File: src/rtl/uart_tx_arbiter_pkg.sv
// Shared types and constants for the UART transmit arbiter.
package uart_tx_arbiter_pkg;

  // Width of one transmitted byte.
  localparam int BYTE_W = 8;

  // Arbiter phases: pick a producer, pulse start, wait for busy to rise, wait for the frame to end.
  typedef enum logic [1:0] {
    ARB       = 2'd0,
    ISSUE     = 2'd1,
    WAIT_ACK  = 2'd2,
    WAIT_DONE = 2'd3
  } arb_state_e;

endpackage

File: src/rtl/uart_tx_arbiter_if.sv
// Handshake bundle between the byte producers, the arbiter and uart_tx.
interface uart_tx_arbiter_if #(
  parameter int NUM_REQ = 4
);
  import uart_tx_arbiter_pkg::*;

  localparam int IDX_W = $clog2(NUM_REQ);

  logic [NUM_REQ-1:0]        req_valid;
  logic [BYTE_W*NUM_REQ-1:0] req_data;
  logic [NUM_REQ-1:0]        req_ready;
  logic                      tx_busy;
  logic                      tx_start;
  logic [BYTE_W-1:0]         tx_data;
  logic [IDX_W-1:0]          grant_id;
  logic                      arb_busy;
  logic                      err_timeout;

  // Producer/uart_tx side of the bundle.
  modport master (
    output req_valid, req_data, tx_busy,
    input  req_ready, tx_start, tx_data, grant_id, arb_busy, err_timeout
  );

  // Arbiter side of the bundle.
  modport slave (
    input  req_valid, req_data, tx_busy,
    output req_ready, tx_start, tx_data, grant_id, arb_busy, err_timeout
  );

endinterface

File: src/rtl/uart_tx_arbiter_rr_pick.sv
// Combinational round-robin select: first set request at or after the start pointer, with wrap.
module uart_tx_arbiter_rr_pick #(
  parameter int N = 4
) (
  input  logic [N-1:0]         i_req,
  input  logic [$clog2(N)-1:0] i_ptr,
  output logic [$clog2(N)-1:0] o_winner,
  output logic                 o_found
);

  localparam int IDX_W = $clog2(N);
  localparam int SUM_W = IDX_W + 1;

  logic [SUM_W-1:0] w_sum;
  logic [IDX_W-1:0] w_idx;

  // Walk N slots from the pointer; the wrap is an explicit compare so non-power-of-2 N never aliases.
  always_comb begin
    o_winner = '0;
    o_found  = 1'b0;
    w_sum    = '0;
    w_idx    = '0;
    for (int k = 0; k < N; k++) begin
      w_sum = {1'b0, i_ptr} + SUM_W'(k);
      if (w_sum >= SUM_W'(N)) begin
        w_sum = w_sum - SUM_W'(N);
      end
      w_idx = w_sum[IDX_W-1:0];
      if (!o_found && i_req[w_idx]) begin
        o_winner = w_idx;
        o_found  = 1'b1;
      end
    end
  end

endmodule

File: src/rtl/uart_tx_arbiter.sv
// Round-robin scheduler sharing one uart_tx between several byte producers, with burst hold and ack timeout.
module uart_tx_arbiter
  import uart_tx_arbiter_pkg::*;
#(
  parameter int NUM_REQ     = 4,
  parameter int MAX_BURST   = 4,
  parameter int ACK_TIMEOUT = 64
) (
  input logic              clk,
  input logic              reset,
  uart_tx_arbiter_if.slave bus
);

  localparam int IDX_W = $clog2(NUM_REQ);
  localparam int TO_W  = $clog2(ACK_TIMEOUT);

  arb_state_e        r_state;
  arb_state_e        w_next_state;
  logic [IDX_W-1:0]  r_rr_ptr;
  logic [IDX_W-1:0]  r_grant_id;
  logic [3:0]        r_burst_cnt;
  logic [TO_W-1:0]   r_to_cnt;
  logic              r_tx_start;
  logic [BYTE_W-1:0] r_tx_data;
  logic              r_err_timeout;

  logic [IDX_W-1:0]  w_pick_idx;
  logic              w_pick_found;
  logic              w_hold;
  logic [IDX_W-1:0]  w_winner;
  logic              w_accept;
  logic [3:0]        w_burst_next;
  logic              w_hold_ends;
  logic              w_timeout;
  logic [BYTE_W-1:0] w_sel_data;

  // Next index with explicit wrap at NUM_REQ-1.
  function automatic logic [IDX_W-1:0] incWrap(input logic [IDX_W-1:0] v);
    if (v == IDX_W'(NUM_REQ - 1)) begin
      return '0;
    end
    return v + IDX_W'(1);
  endfunction

  uart_tx_arbiter_rr_pick #(
    .N (NUM_REQ)
  ) u_rr_pick (
    .i_req    (bus.req_valid),
    .i_ptr    (r_rr_ptr),
    .o_winner (w_pick_idx),
    .o_found  (w_pick_found)
  );

  // Winner: keep the current requester while its burst is open and it still has data, else round-robin.
  always_comb begin
    w_hold       = (r_burst_cnt != 4'd0) && (r_burst_cnt < 4'(MAX_BURST)) && bus.req_valid[r_grant_id];
    w_winner     = w_hold ? r_grant_id : w_pick_idx;
    w_accept     = (r_state == ARB) && !bus.tx_busy && (w_hold || w_pick_found);
    w_burst_next = w_hold ? (r_burst_cnt + 4'd1) : 4'd1;
    w_hold_ends  = !w_hold || (w_burst_next == 4'(MAX_BURST));
    w_timeout    = (r_state == WAIT_ACK) && !bus.tx_busy && (r_to_cnt == TO_W'(ACK_TIMEOUT - 1));
    w_sel_data   = '0;
    for (int k = 0; k < NUM_REQ; k++) begin
      if (w_winner == IDX_W'(k)) begin
        w_sel_data = bus.req_data[k*BYTE_W +: BYTE_W];
      end
    end
  end

  // State register; reset drops straight back to arbitration even mid-frame.
  always_ff @(posedge clk or negedge reset) begin
    if (!reset) begin
      r_state <= ARB;
    end else begin
      r_state <= w_next_state;
    end
  end

  // Next-state decode.
  always_comb begin
    w_next_state = r_state;
    case (r_state)
      ARB:       if (w_accept) w_next_state = ISSUE;
      ISSUE:     w_next_state = WAIT_ACK;
      WAIT_ACK:  begin
        if (bus.tx_busy) begin
          w_next_state = WAIT_DONE;
        end else if (w_timeout) begin
          w_next_state = ARB;
        end
      end
      WAIT_DONE: if (!bus.tx_busy) w_next_state = ARB;
      default:   w_next_state = ARB;
    endcase
  end

  // Combinational outputs: one-hot accept only in the cycle a byte is taken.
  always_comb begin
    bus.req_ready = '0;
    if (w_accept) begin
      bus.req_ready[w_winner] = 1'b1;
    end
    bus.arb_busy = (r_state != ARB);
  end

  // Registered datapath: captured byte, start pulse, burst/pointer bookkeeping, ack timeout.
  always_ff @(posedge clk or negedge reset) begin
    if (!reset) begin
      r_rr_ptr      <= '0;
      r_grant_id    <= '0;
      r_burst_cnt   <= '0;
      r_to_cnt      <= '0;
      r_tx_start    <= 1'b0;
      r_tx_data     <= '0;
      r_err_timeout <= 1'b0;
    end else begin
      case (r_state)
        ARB: begin
          if (w_accept) begin
            r_tx_data   <= w_sel_data;
            r_grant_id  <= w_winner;
            r_tx_start  <= 1'b1;
            r_burst_cnt <= w_burst_next;
            if (w_hold_ends) begin
              r_rr_ptr <= incWrap(w_winner);
            end
          end else begin
            r_burst_cnt <= '0;
          end
        end
        ISSUE: begin
          r_tx_start <= 1'b0;
          r_to_cnt   <= '0;
        end
        WAIT_ACK: begin
          if (w_timeout) begin
            r_err_timeout <= 1'b1;
            r_burst_cnt   <= '0;
            r_rr_ptr      <= incWrap(r_grant_id);
          end else if (!bus.tx_busy) begin
            r_to_cnt <= r_to_cnt + TO_W'(1);
          end
        end
        default: begin
        end
      endcase
    end
  end

  assign bus.tx_start    = r_tx_start;
  assign bus.tx_data     = r_tx_data;
  assign bus.grant_id    = r_grant_id;
  assign bus.err_timeout = r_err_timeout;

endmodule

File: src/flat_wrapper.sv
// flat-port wrapper written by rule: the top's interface ports become plain ports
module uart_tx_arbiter_flat import uart_tx_arbiter_pkg::*;
#(
  parameter int NUM_REQ     = 4,
  parameter int MAX_BURST   = 4,
  parameter int ACK_TIMEOUT = 64
)
  (clk, reset, bus_req_valid, bus_req_data, bus_tx_busy, bus_req_ready, bus_tx_start, bus_tx_data, bus_grant_id, bus_arb_busy, bus_err_timeout);
  uart_tx_arbiter_if #(.NUM_REQ(NUM_REQ)) bus_i ();
  input logic clk;
  input logic reset;
  input wire logic [$bits(bus_i.req_valid)-1:0] bus_req_valid;
  input wire logic [$bits(bus_i.req_data)-1:0] bus_req_data;
  input wire logic [$bits(bus_i.tx_busy)-1:0] bus_tx_busy;
  output wire logic [$bits(bus_i.req_ready)-1:0] bus_req_ready;
  output wire logic [$bits(bus_i.tx_start)-1:0] bus_tx_start;
  output wire logic [$bits(bus_i.tx_data)-1:0] bus_tx_data;
  output wire logic [$bits(bus_i.grant_id)-1:0] bus_grant_id;
  output wire logic [$bits(bus_i.arb_busy)-1:0] bus_arb_busy;
  output wire logic [$bits(bus_i.err_timeout)-1:0] bus_err_timeout;
  assign bus_i.req_valid = bus_req_valid;
  assign bus_i.req_data = bus_req_data;
  assign bus_i.tx_busy = bus_tx_busy;
  assign bus_req_ready = bus_i.req_ready;
  assign bus_tx_start = bus_i.tx_start;
  assign bus_tx_data = bus_i.tx_data;
  assign bus_grant_id = bus_i.grant_id;
  assign bus_arb_busy = bus_i.arb_busy;
  assign bus_err_timeout = bus_i.err_timeout;
  uart_tx_arbiter #(.NUM_REQ(NUM_REQ), .MAX_BURST(MAX_BURST), .ACK_TIMEOUT(ACK_TIMEOUT)) u_core (.clk(clk), .reset(reset), .bus(bus_i));
endmodule
File: config.mk
export PLATFORM = asap7
export DESIGN_NAME = uart_tx_arbiter_flat
export DESIGN_NICKNAME = d
export VERILOG_FILES = /design/src/rtl/uart_tx_arbiter_pkg.sv /design/src/rtl/uart_tx_arbiter_if.sv /design/src/rtl/uart_tx_arbiter_rr_pick.sv /design/src/rtl/uart_tx_arbiter.sv /design/src/flat_wrapper.sv
export SDC_FILE = /design/constraint.sdc
export NUM_CORES = 1
export LEC_CHECK = 0
export CAP_MARGIN = 40
export CORE_ASPECT_RATIO = 0.5
export CORE_MARGIN = 1.5
export CORE_UTILIZATION = 47
export CORNER = BC
export CTS_BUF_LIST = BUFx4_ASAP7_75t_R BUFx8_ASAP7_75t_R
export DETAILED_ROUTE_END_ITERATION = 8
export DONT_BUFFER_PORTS = 1
export GPL_TIMING_DRIVEN = 0
export SYNTH_ARGS = -nofsm -noshare
export SYNTH_HDL_FRONTEND = slang
export SYNTH_HIERARCHICAL = 1
export SYNTH_MINIMUM_KEEP_SIZE = 0
export SYNTH_SLANG_ARGS = --single-unit
File: constraint.sdc
# times in ps, capacitances in fF
create_clock -name clk -period 460 [get_ports clk]
set_clock_uncertainty 20 [all_clocks]
set_input_delay 92 -clock clk [delete_from_list [all_inputs] [get_ports clk]]
set_output_delay 92 -clock clk [all_outputs]
set_load 2 [all_outputs]
==> results.toml, run 1 <==
[timing]
fin_crit_sh_pct = 88.21
fin_crit_ps = 405.8
slew_violations = 0
finalHoldWorstSlack_ps = 8.989
rsz0062_at_grt = "no"
setup_violations = 0
fin_tns_setup_ps = 0
slew_headroom_pct = 77.74
worstMarginPinSlew_ps = 71.24
hold_viol_final = 0
fmax_mhz = 2465
final.setup.worst_slack_ps = 54.25

[final_layout]
diodes = 0
area_delta_synth_final_pct = 9.432
final_nets = 271
drive_above_1_share_pct = 31.17
fin_util_pct = 53.62
finish.instance_area_sq_um = 29.26
final_cells = 269

[detailed_routing]
drt_wl_total_um = 563
drc_errors = 0
viasPerCell = 7.301
wl_per_cell_um = 2.093
wl_m3_um = 244
m4WireLength_um = 74
wl_m2_um = 219
ant_nets = 0
drt_iter0_drc = 26
first_pass_iters = 3
via_count = 1964

[yosys]
synth-main-ff-cell = "DFFASRHQNx1"
synth_cells = 203
synth_top_cell_area_share_pct = 35.44
yosysWarnings = 34
ys_types = 33
yosysMostFrequentCell = "AO21x1"
avgSynthCellArea_sq_um = 0.1317
synth_largest_area_cell = "DFFASRHQNx1"
synthTopCellsByCount = "AO21x1 (29), AND2x2 (27), DFFASRHQNx1 (25)"
synth.top_cells.by_area = "DFFASRHQNx1 (35%), AO21x1 (9.5%), AND2x2 (8.8%)"
syn-cell-area_sq_um = 26.74
yosysSeqAreaShare_pct = 35.44
async_flop_share_pct = 100.0
synth_seq_cells = 25

[clock_tree]
postCtsSetupBuffers = 0
clk_path_buf_depth = 2
cts_hold_buf = 0
cts_resized = 0
cts_tree = "built"
clk_pin_slew_worst_paths_ps = 22
cts_root_buf = "BUFx4"
clock_latency_ps = 42
htreeDepth = 1
clock-sinks = 25
cts_buffers = 3

[worst_setup_path]
cp-start-kind = "flip-flop"
worstReg2RegEnd = "u_core/bus.tx_data[2]"
end_kind = "primary output"
path_class = "reg2out"
worstPathMaxFanout = 10
crit_start = "u_core/r_rr_ptr[1]"
crit_required_ps = 348
crit_arrival_ps = 294
r2r_start = "u_core/r_rr_ptr[1]"
r2r_slack_ps = 158
endpoint = "bus_req_ready[1]"
worstRegToRegCells = 10

[grt]
grt_max_degree = 26
first_global_vias = 1885
overflow = 0
grtUsageTotal_pct = 6.292
grt_pass1_wl_um = 932

[floorplan]
start_util_pct = 49.00
core_area_sq_um = 54.57
rows = 19
die_h_um = 8.334
ioPinCount = 56
dieArea_sq_um = 113.9
die_w_um = 13.67

[status]
status = "finished clean"

[power_and_ir_drop]
p_total_uw = 567.8
ir_drop_v = 0.005960
power_leakage_nw = 14.08
power.density_nw_per_um2 = 19400

[place]
port_buffers = 0
routabilityCongestion = 0.5421
dpl.cell_count = 265
post_dp_cell_area_sq_um = 28.90
dpl_worst_slack_ps = 82.19
dp_hpwl_um = 447.9

[flow_run]
max-cap-violations = 0

[worst_hold_path]
hp-class = "in2async"
[logic make-up (layout without fill, tap and decap cells)]
kind of cell | count (synthesis) | count (layout) | synth area share [%]
other | 1 | 25 | 0.1636
DFF | 25 | 25 | 35.44
buffers and inverters | 33 | 37 | 7.034
xor gates and xnor gates | 1 | 1 | 0.5998
AOI/OAI and AO/OA | 73 | 73 | 32.55
and+or+nand+nor | 70 | 70 | 24.21
[area by class of cell]
cell class,count,area (sq um)
fillers,313,25.31
multi-input cells,144,15.34
flip-flops and latches,25,9.477
inverters,25,1.152
well taps,38,1.108
tie cells,25,1.094
plain buffers,8,0.7290
clock buffers,3,0.3062
clock inverters,1,0.05832
[layout by cell type, fill, tap and decap left out, drive strengths merged, types with 8 or more instances in the layout]
| cell type | synthesis | routed |
|---|---|---|
| BUF | 8 | 11 |
| OA21 | 10 | 10 |
| INV | 25 | 26 |
| AND2 | 27 | 27 |
| AO222 | 8 | 8 |
| TIEHI | 1 | 25 |
| AND3 | 9 | 9 |
| AO21 | 29 | 29 |
| NAND2 | 10 | 10 |
| OAI21 | 9 | 9 |
| DFFASRHQN | 25 | 25 |
[power breakdown]
| part | internal, mW | switching (mW) | total (mW) |
|---|---|---|---|
| registers | 0.119 | 0.0267 | 0.145 |
| clock network | 0.0165 | 0.0259 | 0.0425 |
| logic | 0.181 | 0.199 | 0.380 |
[worst min-delay path by stage]
stage                                       from                     end  cells past startpoint
after floorplan           u_core/bus.err_timeout  u_core/bus.err_timeout                      1
after global placement    u_core/bus.err_timeout  u_core/bus.err_timeout                      1
after detailed placement  u_core/bus.err_timeout  u_core/bus.err_timeout                      1
after CTS                                  reset  u_core/bus.err_timeout                      0
after global routing                       reset   u_core/r_burst_cnt[1]                      0
final                                      reset   u_core/r_burst_cnt[1]                      0
[registers in the layout (all words and copies together), names as in the netlist]
register,cells
u_core/r_burst_cnt,3
u_core/r_rr_ptr,2
u_core/bus.err_timeout,1
u_core/bus.grant_id,2
u_core/r_state,2
u_core/bus.tx_data,8
u_core/r_to_cnt,6
u_core/bus.tx_start,1
[layer usage]
layer  vias up  part of all wire (%)  track usage, %
M7           -                     0               0
M6           0                     0               0
M5           0                   4.3           1.603
M4          21                    13           4.408
M3         106                    43           11.35
M2        1087                    39           13.66
M1         750                     -               -
[worst max-delay path, cell delays in order, from the launching register on]
cell         delay (ps)
DFFASRHQNx1          48
INVx1                11
BUFx6f               16
OR3x1                20
OA211x2              28
AOI21x1              15
OA31x2               25
AOI221x1             29
BUFx2                36
AND2x2               22
Note: power is estimated with default switching activity, not from simulation.
==> run 2: changes to the inputs <==
SYNTH_HIERARCHICAL = default   (was 1)
SYNTH_MINIMUM_KEEP_SIZE = default   (was 0)
==> run 2 against run 1 <==
Worst hold slack about the same. Area after synthesis down 0.55%. Combinational power down 7.9%. Global-route usage about the same. Power down 2.5%. Setup slack better by 53 ps. Wire length up 4.6%. Largest cell class unchanged. Clock power up 7.3%. Die area down 0.40%. Highest routed layer unchanged.
==> results.toml, run 2 <==
[status]
status = "finished clean"

[timing]
slew_violations = 0
hold_viol_final = 0
fmax_mhz = 2838
finalHoldWorstSlack_ps = 8.941
setup_violations = 0
rsz0062_at_grt = "no"
fin_crit_ps = 352.4
fin_crit_sh_pct = 76.61
slew_headroom_pct = 83.34
fin_tns_setup_ps = 0
worstMarginPinSlew_ps = 53.31

[power_and_ir_drop]
power_leakage_nw = 14.28
switching_share_pct = 42.18
power.density_nw_per_um2 = 18990
seqPwrFrac_pct = 28.5
p_total_uw = 553.5
p_comb_share_pct = 63.2
clkPwrFrac_pct = 8.2
p_int_uw = 320.0
ir_drop_v = 0.005595
switchingPower_uw = 233.5

[floorplan]
die_w_um = 13.64
start_util_pct = 48.98
core_area_sq_um = 54.30
ioPinCount = 56
rows = 19
dieArea_sq_um = 113.4
die_h_um = 8.319

[grt]
overflow = 0
grt_pass1_wl_um = 908
use_m3_pct = 11.22
grt_use_m4_pct = 3.483
first_global_vias = 1779
grt_max_degree = 26
grtUsageTotal_pct = 6.333
grt.busiest_layer = "M2"
grtUsagem2_pct = 14.02

[clock_tree]
cts_root_buf = "BUFx4"
cts_buffers = 3
cts_hold_buf = 0
cts_tree = "built"
htreeDepth = 1
clock-sinks = 25
clock_latency_ps = 42
postCtsSetupBuffers = 0
cts_resized = 0
clk_path_buf_depth = 2
clk_pin_slew_worst_paths_ps = 22

[worst_setup_path]
crit_required_ps = 348
critical-path-top-delay-family = "compound AO/OA/AOI/OAI gates"
crit_arrival_ps = 240
worstPathMaxFanout = 7
worstRegToRegCells = 9
end_kind = "primary output"
critPathMaxStageDelay_ps = 45
crit_chain = "BUFx6f -> AND2x4 -> AO21x1 -> AO32x1 -> OA21x2 -> OA211x2 -> AND2x4"
path_class = "reg2out"
r2r_start = "u_core.bus.grant_id[0]"
crit_top_cell = "AND2x4"
r2r_slack_ps = 210
cp-start-kind = "flip-flop"
worst-path-buf-inv = 1
worstReg2RegEnd = "u_core.bus.tx_data[2]"
cp_slowest_cell = "DFFASRHQNx1"

[detailed_routing]
via_count = 1967
first_pass_iters = 3
ant_nets = 0
viasPerCell = 7.565
drc_errors = 0
drt_iter0_drc = 45
drt_wl_total_um = 589
wl_per_cell_um = 2.265

[place]
post_dp_cell_area_sq_um = 28.75
port_buffers = 0
routabilityCongestion = 0.5235
dp_hpwl_um = 461.9

[final_layout]
largest_reg_flops = 8
layout_common_cells = "INVx1 (25), DFFASRHQNx1 (25), TIEHIx1 (25)"
final_nets = 262
diodes = 0
drive_above_1_share_pct = 33.78
area_delta_synth_final_pct = 9.594
finish.instance_area_sq_um = 29.15
fillers = 322

[yosys]
synthTopCellsByCount = "DFFASRHQNx1 (25), INVx1 (25), AO21x1 (15)"
synth_seq_cells = 25
synth.top_cells.by_area = "DFFASRHQNx1 (36%), AO21x1 (4.9%), OA21x2 (4.6%)"
yosysSeqAreaShare_pct = 35.64
synth_top_cell_area_share_pct = 35.64
async_flop_share_pct = 100.0
ys_types = 36
yosysWarnings = 1
synth-main-ff-cell = "DFFASRHQNx1"
synth_largest_area_cell = "DFFASRHQNx1"
avgSynthCellArea_sq_um = 0.1371
syn-cell-area_sq_um = 26.59
synth_cells = 194

[worst_hold_path]
hp-class = "in2async"

[flow_run]
max-cap-violations = 0
run 2: changes by cell type in the layout (fill, tap and decap cells not counted), sizes merged, moves of 3 or more:
cell | before | now
OR3 | 7 | 10
OR2 | 1 | 12
NOR2 | 6 | 2
AO22 | 0 | 17
AO221 | 1 | 8
AND2 | 27 | 14
AO21 | 29 | 16
AND3 | 9 | 4
AO222 | 8 | 0
OA211 | 2 | 7
NAND2 | 10 | 6
run 2: cells by family after synthesis:
logic type / count (synthesis) / synth area share [%]
buffers and inverters: 34 / 7.511
xor gates and xnor gates: 2 / 1.206
other: 1 / 0.1645
AOI/OAI and AO/OA: 80 / 36.79
DFF: 25 / 35.64
and+or+nand+nor: 52 / 18.70
run 2: through the flow:
step / cells / utilization [%] / worst slack [ps]
after floorplan: 218 / - / 131.9
after global placement: 256 / 52.95 / 124.4
after detailed placement: 256 / 52.95 / 123.9
after CTS: 260 / 53.68 / 108.2
after global routing: 260 / 53.68 / 101.6
final: 260 / 53.68 / 107.6
run 2: cell type report:
type	count	area, sq um	share of cell area (%)
Buffer	8	0.8311	2.851
Clock buffer	3	0.3062	1.051
Clock inverter	1	0.08748	0.3002
Inverter	26	1.166	4.002
Multi-Input combinational cell	134	15.08	51.73
Sequential cell	25	9.477	32.52
Tap cell	38	1.108	3.802
Tie cell	25	1.094	3.752
run 2: worst max-delay path by stage:
stage / slack, ps / cells after the start / from / to
floorplan: 132 / 7 / bus_req_valid[3] / bus_req_ready[0]
global placement: 124 / 7 / bus_req_valid[3] / bus_req_ready[0]
detailed placement: 124 / 7 / bus_req_valid[3] / bus_req_ready[0]
CTS: 108 / 7 / u_core.bus.grant_id[0] / bus_req_ready[0]
global route: 102 / 7 / u_core.bus.grant_id[0] / bus_req_ready[3]
finish: 108 / 7 / u_core.bus.grant_id[0] / bus_req_ready[0]
run 2: layer usage:
layer / wire [um] / share of wire [%]
M7: 0 / 0
M4: 72 / 12
M3: 243 / 41
M2: 227 / 39
M6: 0 / 0
M5: 45 / 7.6
run 2: power by group through the flow:
stage / Clock (mW) / Sequential [mW] / Combinational [mW]
5_1_grt: 0.0483 / 0.160 / 0.367
4_1_cts: 0.0462 / 0.158 / 0.352
3_3_place_gp: 0 / 0.160 / 0.348
6_report: 0.0456 / 0.158 / 0.350
2_1_floorplan: 0 / 0.157 / 0.321
3_5_place_dp: 0 / 0.161 / 0.351
==> run 3: changes to the inputs <==
clock period = 343 ps   (was 460 ps; I/O delays follow)
==> run 3 against run 2 <==
Sequential share of layout area is 0.081 points lower. Wire length shrank 0.34%. Die area is the same. Setup slack got worse by 93 ps. Worst hold slack got worse by 3.5 ps. Sequential cell count is the same. Clock power is 34% higher. Critical endpoint unchanged. Power rose by 34%. Core utilization up 0.13 points.
==> results.toml, run 3 (synthesis results as in run 2) <==
[status]
status = "finished clean"

[detailed_routing]
drc_errors = 0
ant_nets = 0
viasPerCell = 7.444
drt_iter0_drc = 43
first_pass_iters = 3
wl_per_cell_um = 2.249
via_count = 1943
drt_wl_total_um = 587

[worst_setup_path]
worstPathMaxFanout = 7
cp_slowest_cell = "DFFASRHQNx1"
crit_arrival_ps = 240
worst-path-buf-inv = 1
end_kind = "primary output"
crit_required_ps = 254
crit_top_cell = "AND2x4"
path_class = "reg2out"
critical-path-top-delay-family = "compound AO/OA/AOI/OAI gates"
cp-start-kind = "flip-flop"
critPathMaxStageDelay_ps = 45
crit_chain = "BUFx6f -> AND2x4 -> AO21x1 -> AO32x1 -> OA21x2 -> OA211x2 -> AND2x4"

[place]
dp_hpwl_um = 461.9
port_buffers = 0
routabilityCongestion = 0.5235

[power_and_ir_drop]
p_comb_share_pct = 63.3
p_int_uw = 429.4
switchingPower_uw = 314.6
power.density_nw_per_um2 = 25460
ir_drop_v = 0.007504
seqPwrFrac_pct = 28.5
p_total_uw = 744.0
clkPwrFrac_pct = 8.2
switching_share_pct = 42.28
power_leakage_nw = 14.33

[final_layout]
drive_above_1_share_pct = 34.08
diodes = 0
layout_common_cells = "INVx1 (25), DFFASRHQNx1 (25), TIEHIx1 (25)"
fillers = 324
multi_input_area_sq_um = 15.08
largest_reg_flops = 8
regArea_sq_um = 9.477
area_delta_synth_final_pct = 9.868
final_nets = 263

[timing]
worstMarginPinSlew_ps = 81.51
slew_headroom_pct = 74.53
fin_crit_ps = 328.7
fmax_mhz = 3042
fin_crit_sh_pct = 95.84
fin_tns_setup_ps = 0
hold_viol_final = 0
rsz0062_at_grt = "no"
slew_violations = 0
setup_violations = 0

[flow_run]
max-cap-violations = 0

[clock_tree]
postCtsSetupBuffers = 0
cts_root_buf = "BUFx4"
cts_tree = "built"
clock-sinks = 25
cts_buffers = 3
clk_pin_slew_worst_paths_ps = 22
htreeDepth = 1
clk_path_buf_depth = 2
clock_latency_ps = 42

[floorplan]
ioPinCount = 56
die_h_um = 8.319
dieArea_sq_um = 113.4
die_w_um = 13.64
core_area_sq_um = 54.30
rows = 19
start_util_pct = 48.98

[grt]
grtUsageTotal_pct = 6.340
grt_max_degree = 26
first_global_vias = 1782
grt_pass1_wl_um = 908
overflow = 0

[worst_hold_path]
hp-class = "in2reg"
## run 3: stage by stage
| stage | cells | setup slack [ps] | utilization [%] | hold WS (ps) | cell area, sq um |
|---|---|---|---|---|---|
| 6_report | 261 | 14.27 | 53.81 | 5.435 | 29.22 |
| 5_1_grt | 261 | 8.001 | 53.81 | 4.441 | 29.22 |
| 4_1_cts | 261 | 14.57 | 53.81 | 5.305 | 29.22 |
| 3_5_place_dp | 256 | 53.74 | 52.95 | 18.04 | 28.75 |
| 3_3_place_gp | 256 | 54.24 | 52.95 | 17.30 | 28.75 |
| 2_1_floorplan | 218 | 61.65 | - | 15.93 | 27.64 |
## run 3: path summary, 6_finish.rpt
path | startpoint | end | slack (ps) | cells after the start
setup / recovery | u_core.bus.grant_id[0] | bus_req_ready[0] | 14 | 7
hold / removal | bus_req_data[26] | u_core.bus.tx_data[2] | 5 | 1
setup reg to reg | u_core.bus.grant_id[0] | u_core.bus.tx_data[2] | 93 | 9
hold reg to reg | u_core.bus.err_timeout | u_core.bus.err_timeout | 18 | 1
max in group asynchronous | reset | u_core.bus.grant_id[0] | 270 | 1
min in group asynchronous | reset | u_core.r_to_cnt[3] | 16 | 1
## run 3: layer usage
metal  share of wire (%)  vias to the layer above  GRT usage (%)  wire (um)
M3                    41                      124          11.30        242
M5                   7.5                        0          2.435         44
M1                     -                      730              -          -
M7                     0                        -              0          0
M6                     0                        0              0          0
M2                    40                     1057          14.02        233
M4                    11                       32          3.483         66
## run 3: final cells by class
cell class                 instances  share of cell area (%)
tap                               38                   3.792
inverter                          26                   3.992
clock buffer                       3                   1.048
timing repair buffer               1                  0.2495
sequential                        25                   32.44
multi-input combinational        134                   51.60
buffer                             8                   2.844
clock inverter                     1                  0.2994
tie                               25                   3.743
## run 3: timing repair
item	4_1_cts	5_1_grt
hold endpoints to repair	25	0
resized for setup	0	0
hold buffers	1	0
## run 3: power groups by stage
stage / logic (mW) / clock network, mW / registers, mW
after floorplan: 0.430 / 0 / 0.210
after global placement: 0.466 / 0 / 0.215
after detailed placement: 0.470 / 0 / 0.216
after CTS: 0.474 / 0.0620 / 0.212
after global routing: 0.494 / 0.0648 / 0.215
final: 0.471 / 0.0610 / 0.212
